$ cat src/rtl/step_control_unit_if.sv
// Control-path bundle between the step counter, the step control unit and the datapath.
// The master side drives run/instr/step; the slave side (the control unit) drives everything else.
interface step_control_unit_if #(
    parameter int OP_W = 3,
    parameter int RA_W = 3
);
    localparam int IR_W = OP_W + 2 * RA_W;
    localparam int NREG = 1 << RA_W;

    logic            run;
    logic [IR_W-1:0] instr;
    logic [1:0]      step;
    logic            step_clear;
    logic            busy;
    logic            done;
    logic [IR_W-1:0] ir_q;
    logic [NREG-1:0] r_in;
    logic [NREG-1:0] r_out;
    logic            din_out;
    logic            a_in;
    logic            g_in;
    logic            g_out;
    logic            addsub;
    logic            illegal;

    modport master (
        output run, instr, step,
        input  step_clear, busy, done, ir_q, r_in, r_out,
               din_out, a_in, g_in, g_out, addsub, illegal
    );

    modport slave (
        input  run, instr, step,
        output step_clear, busy, done, ir_q, r_in, r_out,
               din_out, a_in, g_in, g_out, addsub, illegal
    );
endinterface

$ cat src/rtl/step_control_unit.sv
// Step sequencer: latches an instruction at T0 and decodes {ir_q, step} into datapath strobes.
// Optional CTRL_ILLEGAL_TRAP_EN makes op 1xx set a sticky illegal flag instead of a silent NOP.
module step_control_unit #(
    parameter int OP_W = 3,
    parameter int RA_W = 3
) (
    input  logic              clock,
    input  logic              clear,
    step_control_unit_if.slave bus
);
    localparam int IR_W = OP_W + 2 * RA_W;
    localparam int NREG = 1 << RA_W;

    localparam logic [OP_W-1:0] OP_MV  = OP_W'(0);
    localparam logic [OP_W-1:0] OP_MVI = OP_W'(1);
    localparam logic [OP_W-1:0] OP_ADD = OP_W'(2);
    localparam logic [OP_W-1:0] OP_SUB = OP_W'(3);

    typedef enum logic {IDLE, BUSY} state_t;

    state_t          state_q, state_d;
    logic [IR_W-1:0] ir_q;
    logic            capture;
    logic            illegal_op;

    logic [OP_W-1:0] op;
    logic [RA_W-1:0] rx, ry;
    logic [NREG-1:0] rx_oh, ry_oh;

    logic            step_clear, done, din_out, a_in, g_in, g_out, addsub;
    logic [NREG-1:0] r_in, r_out;

    assign op    = ir_q[IR_W-1 -: OP_W];
    assign rx    = ir_q[2*RA_W-1 -: RA_W];
    assign ry    = ir_q[RA_W-1:0];
    assign rx_oh = NREG'(1) << rx;
    assign ry_oh = NREG'(1) << ry;
    // Anything outside the four defined opcodes is treated like op 1xx so it can never stall.
    assign illegal_op = (op > OP_SUB);

    always_ff @(posedge clock or posedge clear) begin
        if (clear) state_q <= IDLE;
        else       state_q <= state_d;
    end

    always_comb begin
        state_d    = state_q;
        capture    = 1'b0;
        step_clear = 1'b0;
        done       = 1'b0;
        r_in       = '0;
        r_out      = '0;
        din_out    = 1'b0;
        a_in       = 1'b0;
        g_in       = 1'b0;
        g_out      = 1'b0;
        addsub     = 1'b0;
        case (state_q)
            IDLE: begin
                if (bus.step == 2'd0 && bus.run) begin
                    capture = 1'b1;
                    state_d = BUSY;
                end else begin
                    step_clear = 1'b1;
                end
            end
            BUSY: begin
                if (bus.step == 2'd0) begin
                    // Counter fell back to T0 mid-instruction: abandon it, keep ir_q.
                    step_clear = 1'b1;
                    state_d    = IDLE;
                end else begin
                    if (illegal_op) begin
                        done = (bus.step == 2'd1);
                    end else begin
                        case (op)
                            OP_MV: if (bus.step == 2'd1) begin
                                r_out = ry_oh;
                                r_in  = rx_oh;
                                done  = 1'b1;
                            end
                            OP_MVI: if (bus.step == 2'd1) begin
                                din_out = 1'b1;
                                r_in    = rx_oh;
                                done    = 1'b1;
                            end
                            default: begin
                                case (bus.step)
                                    2'd1: begin
                                        r_out = rx_oh;
                                        a_in  = 1'b1;
                                    end
                                    2'd2: begin
                                        r_out  = ry_oh;
                                        g_in   = 1'b1;
                                        addsub = (op == OP_SUB);
                                    end
                                    2'd3: begin
                                        g_out = 1'b1;
                                        r_in  = rx_oh;
                                        done  = 1'b1;
                                    end
                                    default: ;
                                endcase
                            end
                        endcase
                    end
                    if (done) begin
                        step_clear = 1'b1;
                        state_d    = IDLE;
                    end
                end
            end
            default: state_d = IDLE;
        endcase
    end

    always_ff @(posedge clock or posedge clear) begin
        if (clear)        ir_q <= '0;
        else if (capture) ir_q <= bus.instr;
    end

`ifdef CTRL_ILLEGAL_TRAP_EN
    logic illegal_q;
    always_ff @(posedge clock or posedge clear) begin
        if (clear)                                                      illegal_q <= 1'b0;
        else if (state_q == BUSY && bus.step == 2'd1 && illegal_op)     illegal_q <= 1'b1;
    end
    assign bus.illegal = illegal_q;
`else
    assign bus.illegal = 1'b0;
`endif

    assign bus.step_clear = step_clear;
    assign bus.busy       = (state_q == BUSY);
    assign bus.done       = done;
    assign bus.ir_q       = ir_q;
    assign bus.r_in       = r_in;
    assign bus.r_out      = r_out;
    assign bus.din_out    = din_out;
    assign bus.a_in       = a_in;
    assign bus.g_in       = g_in;
    assign bus.g_out      = g_out;
    assign bus.addsub     = addsub;
endmodule

$ cat src/flat_wrapper.sv
// flat-port wrapper written by rule: the top's interface ports become plain ports
module step_control_unit_flat 
#(
    parameter int OP_W = 3,
    parameter int RA_W = 3
)
  (clock, clear, bus_run, bus_instr, bus_step, bus_step_clear, bus_busy, bus_done, bus_ir_q, bus_r_in, bus_r_out, bus_din_out, bus_a_in, bus_g_in, bus_g_out, bus_addsub, bus_illegal);
  step_control_unit_if #(.OP_W(OP_W), .RA_W(RA_W)) bus_i ();
  input  logic clock;
  input  logic clear;
  input wire logic [$bits(bus_i.run)-1:0] bus_run;
  input wire logic [$bits(bus_i.instr)-1:0] bus_instr;
  input wire logic [$bits(bus_i.step)-1:0] bus_step;
  output wire logic [$bits(bus_i.step_clear)-1:0] bus_step_clear;
  output wire logic [$bits(bus_i.busy)-1:0] bus_busy;
  output wire logic [$bits(bus_i.done)-1:0] bus_done;
  output wire logic [$bits(bus_i.ir_q)-1:0] bus_ir_q;
  output wire logic [$bits(bus_i.r_in)-1:0] bus_r_in;
  output wire logic [$bits(bus_i.r_out)-1:0] bus_r_out;
  output wire logic [$bits(bus_i.din_out)-1:0] bus_din_out;
  output wire logic [$bits(bus_i.a_in)-1:0] bus_a_in;
  output wire logic [$bits(bus_i.g_in)-1:0] bus_g_in;
  output wire logic [$bits(bus_i.g_out)-1:0] bus_g_out;
  output wire logic [$bits(bus_i.addsub)-1:0] bus_addsub;
  output wire logic [$bits(bus_i.illegal)-1:0] bus_illegal;
  assign bus_i.run = bus_run;
  assign bus_i.instr = bus_instr;
  assign bus_i.step = bus_step;
  assign bus_step_clear = bus_i.step_clear;
  assign bus_busy = bus_i.busy;
  assign bus_done = bus_i.done;
  assign bus_ir_q = bus_i.ir_q;
  assign bus_r_in = bus_i.r_in;
  assign bus_r_out = bus_i.r_out;
  assign bus_din_out = bus_i.din_out;
  assign bus_a_in = bus_i.a_in;
  assign bus_g_in = bus_i.g_in;
  assign bus_g_out = bus_i.g_out;
  assign bus_addsub = bus_i.addsub;
  assign bus_illegal = bus_i.illegal;
  step_control_unit #(.OP_W(OP_W), .RA_W(RA_W)) u_core (.clock(clock), .clear(clear), .bus(bus_i));
endmodule
$ cat config.mk
export PLATFORM = ihp-sg13g2
export DESIGN_NAME = step_control_unit_flat
export DESIGN_NICKNAME = d
export VERILOG_FILES = /design/src/rtl/step_control_unit_if.sv /design/src/rtl/step_control_unit.sv /design/src/flat_wrapper.sv
export SDC_FILE = /design/constraint.sdc
export NUM_CORES = 1
export LEC_CHECK = 0
export BUFFER_PORTS_ARGS = -buffer_cell sg13g2_buf_1
export CORE_AREA = 22 22 85 88
export DETAILED_ROUTE_END_ITERATION = 10
export DIE_AREA = 0 0 107 110
export PLACE_DENSITY = 0.7
export SYNTH_ARGS = -nofsm -noshare
export SYNTH_HDL_FRONTEND = slang
export SYNTH_SLANG_ARGS = --single-unit
$ cat constraint.sdc
create_clock -name clock -period 1.2 [get_ports clock]
set_input_delay 0.24 -clock clock [delete_from_list [all_inputs] [get_ports clock]]
set_output_delay 0.24 -clock clock [all_outputs]
set_load 0.005 [all_outputs]
==> results of run 1 <==
## cell usage after synthesis
master and instances:
a221oi_1 6, or2_1 1, tielo 1, nor2b_1 5, and2_1 5, a21oi_1 3
a22oi_1 1, nand3_1 1, nand2b_1 9, inv_1 4, nand2b_2 1, and4_2 1
nand2_1 7, buf_8 2, mux2_1 7, nor2_2 1, buf_4 1, nor3_2 3
xnor2_1 1, o21ai_1 3, and3_1 2, buf_16 1, buf_1 1, or4_1 1
nor4_2 2, nor4_1 4, xor2_1 1, nor3_1 5, dfrbpq_1 10, nor2_1 21
## power by group through the flow
stage,logic [W],clock network [W],registers (W)
after floorplan,0.000278,0,0.000653
after global placement,0.000411,0,0.000660
after detailed placement,0.000425,0,0.000665
final,0.000499,0.000112,0.000676
after global routing,0.000548,0.000127,0.000688
after CTS,0.000470,0.000115,0.000663
## cell usage in the layout (no fill, tap or decap), types with 2 or more instances in the layout
cell type  netlist  routed
buf_1            1      51
buf_2            0      20
nor2_1          21      18
mux2_1           7       7
nand2b_1         9       7
nor3_2           3       6
a221oi_1         6       6
nand2_1          7       5
dfrbpq_2         0       5
dfrbpq_1        10       5
nor2_2           1       4
nor4_1           4       4
and2_1           5       4
inv_1            4       3
o21ai_1          3       3
nand2b_2         1       3
nor2b_2          0       3
a21oi_1          3       3
nor4_2           2       2
nor3_1           5       2
and3_1           2       2
nand2_2          0       2
nor2b_1          5       2
## critical path, cell delays in order (launching register included)
cell and delay (ns):
dfrbpq_2 0.22, or4_1 0.30, nor3_1 0.11, a221oi_1 0.06, nor2_1 0.07, buf_1 0.09
## path summary, 6_finish.rpt
path / startpoint / to / slack, ns / cells past startpoint
worst max register to register: u_core.bus.busy / u_core.bus.ir_q[3] / 0.23 / 5
worst min-delay path: bus_instr[4] / u_core.bus.ir_q[4] / 0.23 / 3
worst max-delay path: u_core.bus.ir_q[7] / bus_r_out[4] / -0.05 / 5
max in group asynchronous: clear / u_core.bus.ir_q[8] / 0.61 / 3
worst min register to register: u_core.bus.ir_q[4] / u_core.bus.ir_q[4] / 0.38 / 2
min in group asynchronous: clear / u_core.bus.ir_q[5] / 0.31 / 2
## layer usage
metal,global-route usage (%),up-vias,part of all wire (%),wire length [um]
Metal5,0,-,0,0
Metal4,0,0,2.1,97
Metal3,6.34,26,36,1630
Metal2,15.6,465,62,2800
Metal1,-,529,-,-
## flip-flops by register name, summed over array words and instances, names as in the netlist
register	cells
u_core.bus.busy	1
u_core.bus.ir_q	9
## area by class of cell
| cell class | instances | area share (%) |
|---|---|---|
| multi-input combinational | 91 | 47.9 |
| timing repair buffer | 70 | 26.2 |
| tie | 1 | 0.338 |
| clock buffer | 3 | 1.27 |
| sequential | 10 | 23.2 |
| inverter | 4 | 1.10 |
## stage by stage
step,hold WS [ns],total power (W),cells,util [%]
global route,0.236,0.00136,179,53.2
finish,0.234,0.00129,179,53.2
floorplan,0.336,0.000931,111,-
CTS,0.232,0.00125,177,51.2
global placement,0.354,0.00107,169,48.6
detailed placement,0.361,0.00109,169,48.6
## repair_timing
| action | 4_1_cts | 5_1_grt |
|---|---|---|
| pin swaps | 9 | 7 |
| setup buffers | 5 | 2 |
| endpoints found under the setup margin | 20 | 19 |
| cloned | 0 | 0 |
| resized for setup | 12 | 22 |
## cell families (layout without fill, tap and decap cells)
family / Yosys count / after routing / synth area share (%)
and+or+nand+nor: 69 / 69 / 41.1
AOI/OAI and AO/OA: 13 / 13 / 9.53
DFF: 10 / 10 / 30.6
buffers and inverters: 9 / 77 / 8.51
muxes: 7 / 7 / 7.95
xor gates and xnor gates: 2 / 2 / 1.82
other: 1 / 1 / 0.454
==> results_dict.tcl, run 1 <==
set metrics [dict create \
    cp.required_ns 0.96 \
    violations "negative setup slack" \
    postRouteWirelength_mm 4.53 \
    synthTopCellsByArea "dfrbpq_1 (31%), nor2_1 (9.5%), mux2_1 (7.9%)" \
    place_hpwl_mm 3.66 \
    rows 17 \
    gp_congestion 0.513 \
    p_int_w 0.000864 \
    slew_headroom_pct 90.9 \
    via_per_inst 5.70 \
    fp.coreArea_um2 4040 \
    nNetsFinal 195 \
    hold_buffers 0 \
    hold_class "primary input to flip-flop" \
    setup_tns_ns -0.236 \
    clk_latency_ns 0.16 \
    clk_pin_slew_ns 0.05 \
    run_status "finished, violations left" \
    setup.worst_path.start_class "flip-flop" \
    fin_crit_sh_pct 104 \
    die_x_um 107 \
    final_cell_area_um2 2150 \
    grt_pass1_vias 1013 \
    synth_top_cell_area_share_pct 30.6 \
    cts.sinks 10 \
    die_y_um 110 \
    syn_to_final_growth_pct 34.4 \
    antenna_found_initial 0 \
    worstPathArrival_ns 1.01 \
    grt_pass1_wl_mm 6.73 \
    setup_viol 10 \
    hold_viol 0 \
    fin_crit_ns 1.25 \
    drv_fanout 0 \
    n_antenna_cell 0 \
    drive_gt1_share_pct 27.9 \
    initial_core_util_pct 39.6 \
    switching_share_pct 32.8 \
    drv_cap 0 \
    pwr-share-seq_pct 52.5 \
    syn_nets 125 \
    nFillCells 242 \
    setup_ws_ns -0.0514 \
    worst-setup-path-type "flip-flop to primary output" \
    yosys_warnings 1 \
    drc 0 \
    grt_max_degree 9 \
    firstDrtPassIters 4 \
    taps 0 \
    powerDensity_nw_per_um2 599 \
    ir_worst_vdd_mv 5.00 \
    cts_max_level 1 \
    finalMaxSlewViolations 0 \
    worst_clock_skew_ns 0.00167 \
    regArea_um2 499 \
    synth_cell_type_count 30 \
    grtUsageTotal_pct 5.21 \
    ys_ff_latch 10 \
    synth.avg_cell_area_um2 14.4 \
    yosys.area.top_type "dfrbpq_1" \
    cts_tree "built" \
    io_pins 48 \
    clkPwrFrac_pct 8.7 \
    cts-root-buf "buf_2" \
    rsz0062_at_grt "true" \
    place_ws_ns 0.00238 \
    p_switching_w 0.000423 \
    multi_input_area_um2 1030 \
    syn_area_um2 1600 \
    first_iter_violations 43 \
    fmax_mhz 799 \
    cp_max_fo 5 \
    syn_inst 111 \
    die-area_um2 11800 \
    power_frac_comb_pct 38.8 \
    io_buffers 46 \
    tightestPinTransition_ns 0.228 \
    leakage_nw 128 \
    overflow 0 \
    synth-seq-area-share_pct 30.6 \
    vias 1020 \
    clock_path_buffers 2 \
    wire_per_inst_um 25.3 \
    cts_buffers 3 \
    worst_setup_path_end_kind "primary output" \
    drtAntennaViolNets 0 \
    post_dp_cell_area_um2 1960 \
]
Power figures use the tool's default switching activity.
==> run 2, diff against run 1 <==
RECOVER_POWER = 50   (was default)
==> run 2 against run 1 <==
Clock-buffer cell count stayed put. Largest cell class unchanged. The flow still finishes with violations (negative setup slack). Combinational power hardly changed. Register-to-register slack worse by 0.05 ns. Critical path type unchanged. Sequential share of layout area is 0.053 points higher. Power is 0.29% lower.
==> results_dict.tcl, run 2 (synthesis gave the netlist of run 1 again) <==
set metrics [dict create \
    run_status "finished, violations left" \
    violations "negative setup slack" \
    die-area_um2 11800 \
    initial_core_util_pct 39.6 \
    hold_buffers 0 \
    overflow 0 \
    worst_clock_skew_ns 0.00153 \
    antenna_found_initial 0 \
    finalMaxSlewViolations 0 \
    leakage_nw 128 \
    cts.sinks 10 \
    cts_buffers 3 \
    fin_crit_sh_pct 104 \
    largest_register_ffs 9 \
    top_layer_used "Metal4" \
    max_stage_delay_ns 0.30 \
    clk_latency_ns 0.16 \
    place_hpwl_mm 3.66 \
    first_iter_violations 48 \
    postRouteWirelength_mm 4.52 \
    setup.worst_path.start_class "flip-flop" \
    cts-root-buf "buf_2" \
    crit_chain "or4_1, nor3_1, a221oi_1, nor2_1, buf_1" \
    ir_worst_vdd_mv 4.99 \
    drv_fanout 0 \
    io_pins 48 \
    stdcell_count 179 \
    regMostFlops "u_core.bus.ir_q" \
    cp_slowest_cell "or4_1" \
    nNetsFinal 195 \
    grtUsageTotal_pct 5.21 \
    grt_pass1_vias 1013 \
    drc 0 \
    hold_viol 0 \
    worst-setup-path-type "flip-flop to primary output" \
    path_buf_inv 1 \
    wire_per_inst_um 25.3 \
    cts_max_level 1 \
    setup_viol 11 \
    r2r_start "u_core.bus.busy" \
    worstPathArrival_ns 1.01 \
    setup_ws_ns -0.0516 \
    io_buffers 46 \
    place_inst 169 \
    taps 0 \
    rsz0062_at_grt "true" \
    whs_ns 0.234 \
    cp.required_ns 0.96 \
    rows 17 \
    n_antenna_cell 0 \
    worstHoldStart "bus_instr[4]" \
    wl_metal3_mm 1.64 \
    syn_to_final_growth_pct 33.6 \
    final_cell_mix "buf_1 (51), buf_2 (20), nor2_1 (18)" \
    via_per_inst 5.69 \
    drive_gt1_share_pct 26.8 \
    fp.coreArea_um2 4040 \
    worstSetupStartpoint "u_core.bus.ir_q[7]" \
    cts_tree "built" \
    grt_max_degree 9 \
    fmax_mhz 799 \
    hold_class "primary input to flip-flop" \
    layout_commonest_cell "buf_1" \
    grt_pass1_wl_mm 6.73 \
    drtAntennaViolNets 0 \
    clock_path_buffers 2 \
    cp_max_fo 5 \
    fin_crit_ns 1.25 \
    gp_congestion 0.513 \
    die_y_um 110 \
    drv_cap 0 \
    clk_pin_slew_ns 0.05 \
    final_util_pct 52.9 \
    wirelength_metal2_mm 2.80 \
    vias 1019 \
    powerDensity_nw_per_um2 601 \
    worst_setup_path_end_kind "primary output" \
    die_x_um 107 \
    path_delay_family "simple AND/OR/NAND/NOR gates" \
    dr_wl_metal4_um 82 \
    firstDrtPassIters 4 \
    slew_headroom_pct 90.9 \
    tightestPinTransition_ns 0.228 \
]
## run 2: cell types whose count changed in the layout (fill, tap and decap cells not counted)
cell / before / now
dfrbpq_1: 5 / 6
nor4_1: 4 / 5
dfrbpq_2: 5 / 4
nor4_2: 2 / 1
## run 2: final timing paths
path / end / slack [ns] / depth (start not counted)
max: bus_r_out[4] / -0.05 / 5
min: u_core.bus.ir_q[4] / 0.23 / 3
max reg2reg: u_core.bus.ir_q[3] / 0.18 / 5
min reg2reg: u_core.bus.ir_q[6] / 0.38 / 1
max in group asynchronous: u_core.bus.ir_q[8] / 0.61 / 3
min in group asynchronous: u_core.bus.ir_q[5] / 0.31 / 2
## run 2: power breakdown
group / total [W] / switching (W) / internal (W)
logic: 0.000498 / 0.000263 / 0.000234
registers: 0.000674 / 0.0000959 / 0.000578
clock network: 0.000112 / 0.0000623 / 0.0000496
## run 2: worst register-to-register path, stage by stage, from the launching register on
cell      delay [ns]
dfrbpq_2        0.20
buf_1           0.09
nor4_1          0.18
buf_1           0.17
buf_8           0.11
mux2_1          0.16
## run 2: timing repair
| action | in CTS | in global routing |
|---|---|---|
| endpoints found under the setup margin | 20 | 19 |
| setup buffers | 5 | 2 |
| pin swaps | 9 | 7 |
| gates resized for setup | 12 | 22 |
## run 2: cell type report
type | count | area, um^2
multi-input combinational | 91 | 1020
tie | 1 | 7.26
clock buffer | 3 | 27.2
timing repair buffer | 70 | 562
sequential | 10 | 497
fill | 245 | 1910
inverter | 4 | 23.6
## run 2: through the flow
| step | setup slack, ns | total power, W | area, um^2 | setup TNS [ns] |
|---|---|---|---|---|
| CTS | -0.0327 | 0.00125 | 2070 | -0.106 |
| floorplan | 0.148 | 0.000931 | 1600 | 0 |
| global route | -0.132 | 0.00136 | 2140 | -1.19 |
| finish | -0.0516 | 0.00128 | 2140 | -0.279 |
| detailed placement | 0.00238 | 0.00109 | 1960 | 0 |
| global placement | 0.0299 | 0.00107 | 1960 | 0 |
## run 2: routing by layer
metal | vias to the layer above | global-route usage [%]
Metal1 | 530 | -
Metal2 | 469 | 15.6
Metal3 | 20 | 6.34
Metal4 | 0 | 0
Metal5 | - | 0
==> run 3, diff against run 2 <==
--- a/config.mk
+++ b/config.mk
@@ -6,10 +6,12 @@
 export NUM_CORES = 1
 export LEC_CHECK = 0
+export ABC_AREA = 1
 export BUFFER_PORTS_ARGS = -buffer_cell sg13g2_buf_1
 export CORE_AREA = 22 22 85 88
 export DETAILED_ROUTE_END_ITERATION = 10
 export DIE_AREA = 0 0 107 110
-export PLACE_DENSITY = 0.7
+export PLACE_DENSITY = 0.68
 export RECOVER_POWER = 50
+export SKIP_CTS_REPAIR_TIMING = 1
 export SYNTH_ARGS = -nofsm -noshare
 export SYNTH_HDL_FRONTEND = slang
==> constraint.sdc (replaced) <==
create_clock -name clock -period 1.2 [get_ports clock]
set_input_delay 0.24 -clock clock [delete_from_list [all_inputs] [get_ports clock]]
set_output_delay 0.24 -clock clock [all_outputs]
set_load 0.05 [all_outputs]
==> run 3 against run 2 <==
Clock power up 12%. Design area up 21%. The flow still finishes with violations (negative setup slack). Largest cell class unchanged. Sequential share of layout area down 3.7 points.
==> results_dict.tcl, run 3 <==
set metrics [dict create \
    p_switching_w 0.000587 \
    setup_ws_ns -0.0681 \
    worst_setup_path_end_kind "primary output" \
    synth_cell_type_count 20 \
    dr_wl_metal4_um 61 \
    largest_register_ffs 9 \
    nNetsFinal 226 \
    clock_path_buffers 2 \
    cts_buffers 3 \
    synth.avg_cell_area_um2 11.0 \
    synth-seq-area-share_pct 32.6 \
    max_stage_delay_ns 0.22 \
    n_antenna_cell 0 \
    place_inst 194 \
    use_metal3_pct 6.46 \
    violations "negative setup slack" \
    worstPathArrival_ns 1.03 \
    path_buf_inv 3 \
    grt_pass1_vias 1063 \
    cp_slowest_cell "dfrbpq_2" \
    syn_inst 136 \
    via_per_inst 5.14 \
    metal4_usage_pct 0 \
    switching_share_pct 41.0 \
    syn_area_um2 1500 \
    overflow 0 \
    stdcell_count 211 \
    drv_fanout 0 \
    cts_max_level 1 \
    crit_chain "nor2_2, nand3_1, buf_1, inv_2, nand2_1, a21oi_2, buf_8" \
    run_status "finished, violations left" \
    die_x_um 107 \
    regMostFlops "u_core.bus.ir_q" \
    worst-setup-path-type "flip-flop to primary output" \
    ir_worst_vdd_mv 8.33 \
    pwr-share-seq_pct 45.6 \
    cts-root-buf "buf_2" \
    hold_class "primary input to flip-flop" \
    ys_ff_latch 10 \
    setup_tns_ns -0.612 \
    gp_congestion 0.491 \
    cp.required_ns 0.96 \
    tightestPinTransition_ns 0.258 \
    synthFlopType "dfrbpq_1" \
    synthTopCellsByArea "dfrbpq_1 (33%), nand2_1 (15%), nor2_1 (12%)" \
    power_frac_comb_pct 45.6 \
    yosys.area.top_type "dfrbpq_1" \
    rows 17 \
    layout_commonest_cell "buf_1" \
    grt_pass1_wl_mm 6.62 \
    wl_metal3_mm 1.57 \
    fin_crit_ns 1.27 \
    die-area_um2 11800 \
    final_util_pct 63.9 \
    firstDrtPassIters 4 \
    hold_viol 0 \
    cts.sinks 10 \
    metal2_usage_pct 14.9 \
    wire_per_inst_um 21.0 \
    drc 0 \
    wirelength_metal2_mm 2.81 \
    drive_gt1_share_pct 40.3 \
    yosysMostFrequentCell "nand2_1" \
    taps 0 \
    clk_latency_ns 0.16 \
    setup.worst_path.start_class "flip-flop" \
    fmax_mhz 789 \
    final_cell_mix "buf_1 (50), nand2_1 (24), buf_8 (21)" \
    synth_common_cells "nand2_1 (31), nor2_1 (25), inv_1 (17)" \
    initial_core_util_pct 37.2 \
    grtUsageTotal_pct 5.10 \
    finalMaxSlewViolations 0 \
    fp.coreArea_um2 4040 \
    drtAntennaViolNets 0 \
    path_delay_family "simple AND/OR/NAND/NOR gates" \
    top_usage_layer "Metal2" \
    grt_max_degree 9 \
    clk_pin_slew_ns 0.06 \
    syn_to_final_growth_pct 71.9 \
    fin_crit_sh_pct 106 \
    io_pins 48 \
    rsz0062_at_grt "true" \
    place_hpwl_mm 3.64 \
    powerDensity_nw_per_um2 554 \
    whs_ns 0.245 \
    yosys_warnings 1 \
    drv_cap 0 \
    io_buffers 46 \
    synth_top_cell_area_share_pct 32.6 \
    postRouteWirelength_mm 4.44 \
    p_int_w 0.000844 \
    clkPwrFrac_pct 8.7 \
    slew_headroom_pct 89.7 \
    worst_clock_skew_ns 0.00502 \
    setup_viol 17 \
    first_iter_violations 33 \
    cp_max_fo 5 \
    antenna_found_initial 0 \
    vias 1084 \
    syn_nets 150 \
    cts_tree "built" \
    leakage_nw 111 \
    die_y_um 110 \
]
[run 3: changes by cell type after synthesis, sizes merged, moves of 5 or more]
| cell | delta |
|---|---|
| a21oi | +13 |
| a221oi | -6 |
| and2 | -5 |
| inv | +15 |
| mux2 | -6 |
| nand2 | +24 |
| nand2b | -6 |
| nand3 | +6 |
| nor2 | +5 |
| nor4 | -6 |
[run 3: metal layers]
layer	vias to the layer above	part of all wire, %
Metal5	-	0
Metal4	0	1.4
Metal3	14	35
Metal2	486	63
Metal1	584	-
[run 3: cells by family after synthesis]
family / synth area share (%)
buffers and inverters: 9.78
AND/OR/NAND/NOR: 45.7
other: 0.483
AO/OA/AOI/OAI: 10.3
flip-flops: 32.6
multiplexers: 1.21
[run 3: worst paths after layout]
check	cells after the start	slack, ns	startpoint	to
setup / recovery	7	-0.07	u_core.bus.ir_q[8]	bus_r_out[1]
hold / removal	3	0.24	bus_instr[5]	u_core.bus.ir_q[5]
setup reg to reg	7	0.20	u_core.bus.busy	u_core.bus.ir_q[1]
hold reg to reg	2	0.37	u_core.bus.ir_q[3]	u_core.bus.ir_q[3]
max in group asynchronous	3	0.60	clear	u_core.bus.ir_q[8]
min in group asynchronous	2	0.31	clear	u_core.bus.ir_q[1]
[run 3: power by group through the flow]
stage	clock, W	sequential [W]	combinational, W
final	0.000125	0.000653	0.000653
after global routing	0.000140	0.000665	0.000705
after CTS	0.000127	0.000624	0.000585
after detailed placement	0	0.000629	0.000583
after global placement	0	0.000624	0.000575
after floorplan	0	0.000753	0.000266
[run 3: through the flow]
stage          total power, W  instance area (um^2)  worst slack, ns
5_1_grt               0.00151                  2580           -0.160
3_5_place_dp          0.00121                  2340          -0.0637
6_report              0.00143                  2580          -0.0681
3_3_place_gp          0.00120                  2340          -0.0361
2_1_floorplan         0.00102                  1590          -0.0557
4_1_cts               0.00134                  2380           -0.110
[run 3: worst register-to-register path, stage by stage (launching register included)]
cell      delay, ns
dfrbpq_2       0.21
inv_4          0.03
buf_1          0.08
nand3_1        0.10
buf_1          0.16
buf_1          0.16
nor2_1         0.10
a21oi_1        0.05
[run 3: area by class of cell]
class / count / area [um^2]
Clock buffer: 4 / 34.5
Fill cell: 231 / 1460
Inverter: 19 / 129
Multi-Input combinational cell: 103 / 1020
Sequential cell: 10 / 506
Tie cell: 1 / 7.26
Timing Repair Buffer: 74 / 887
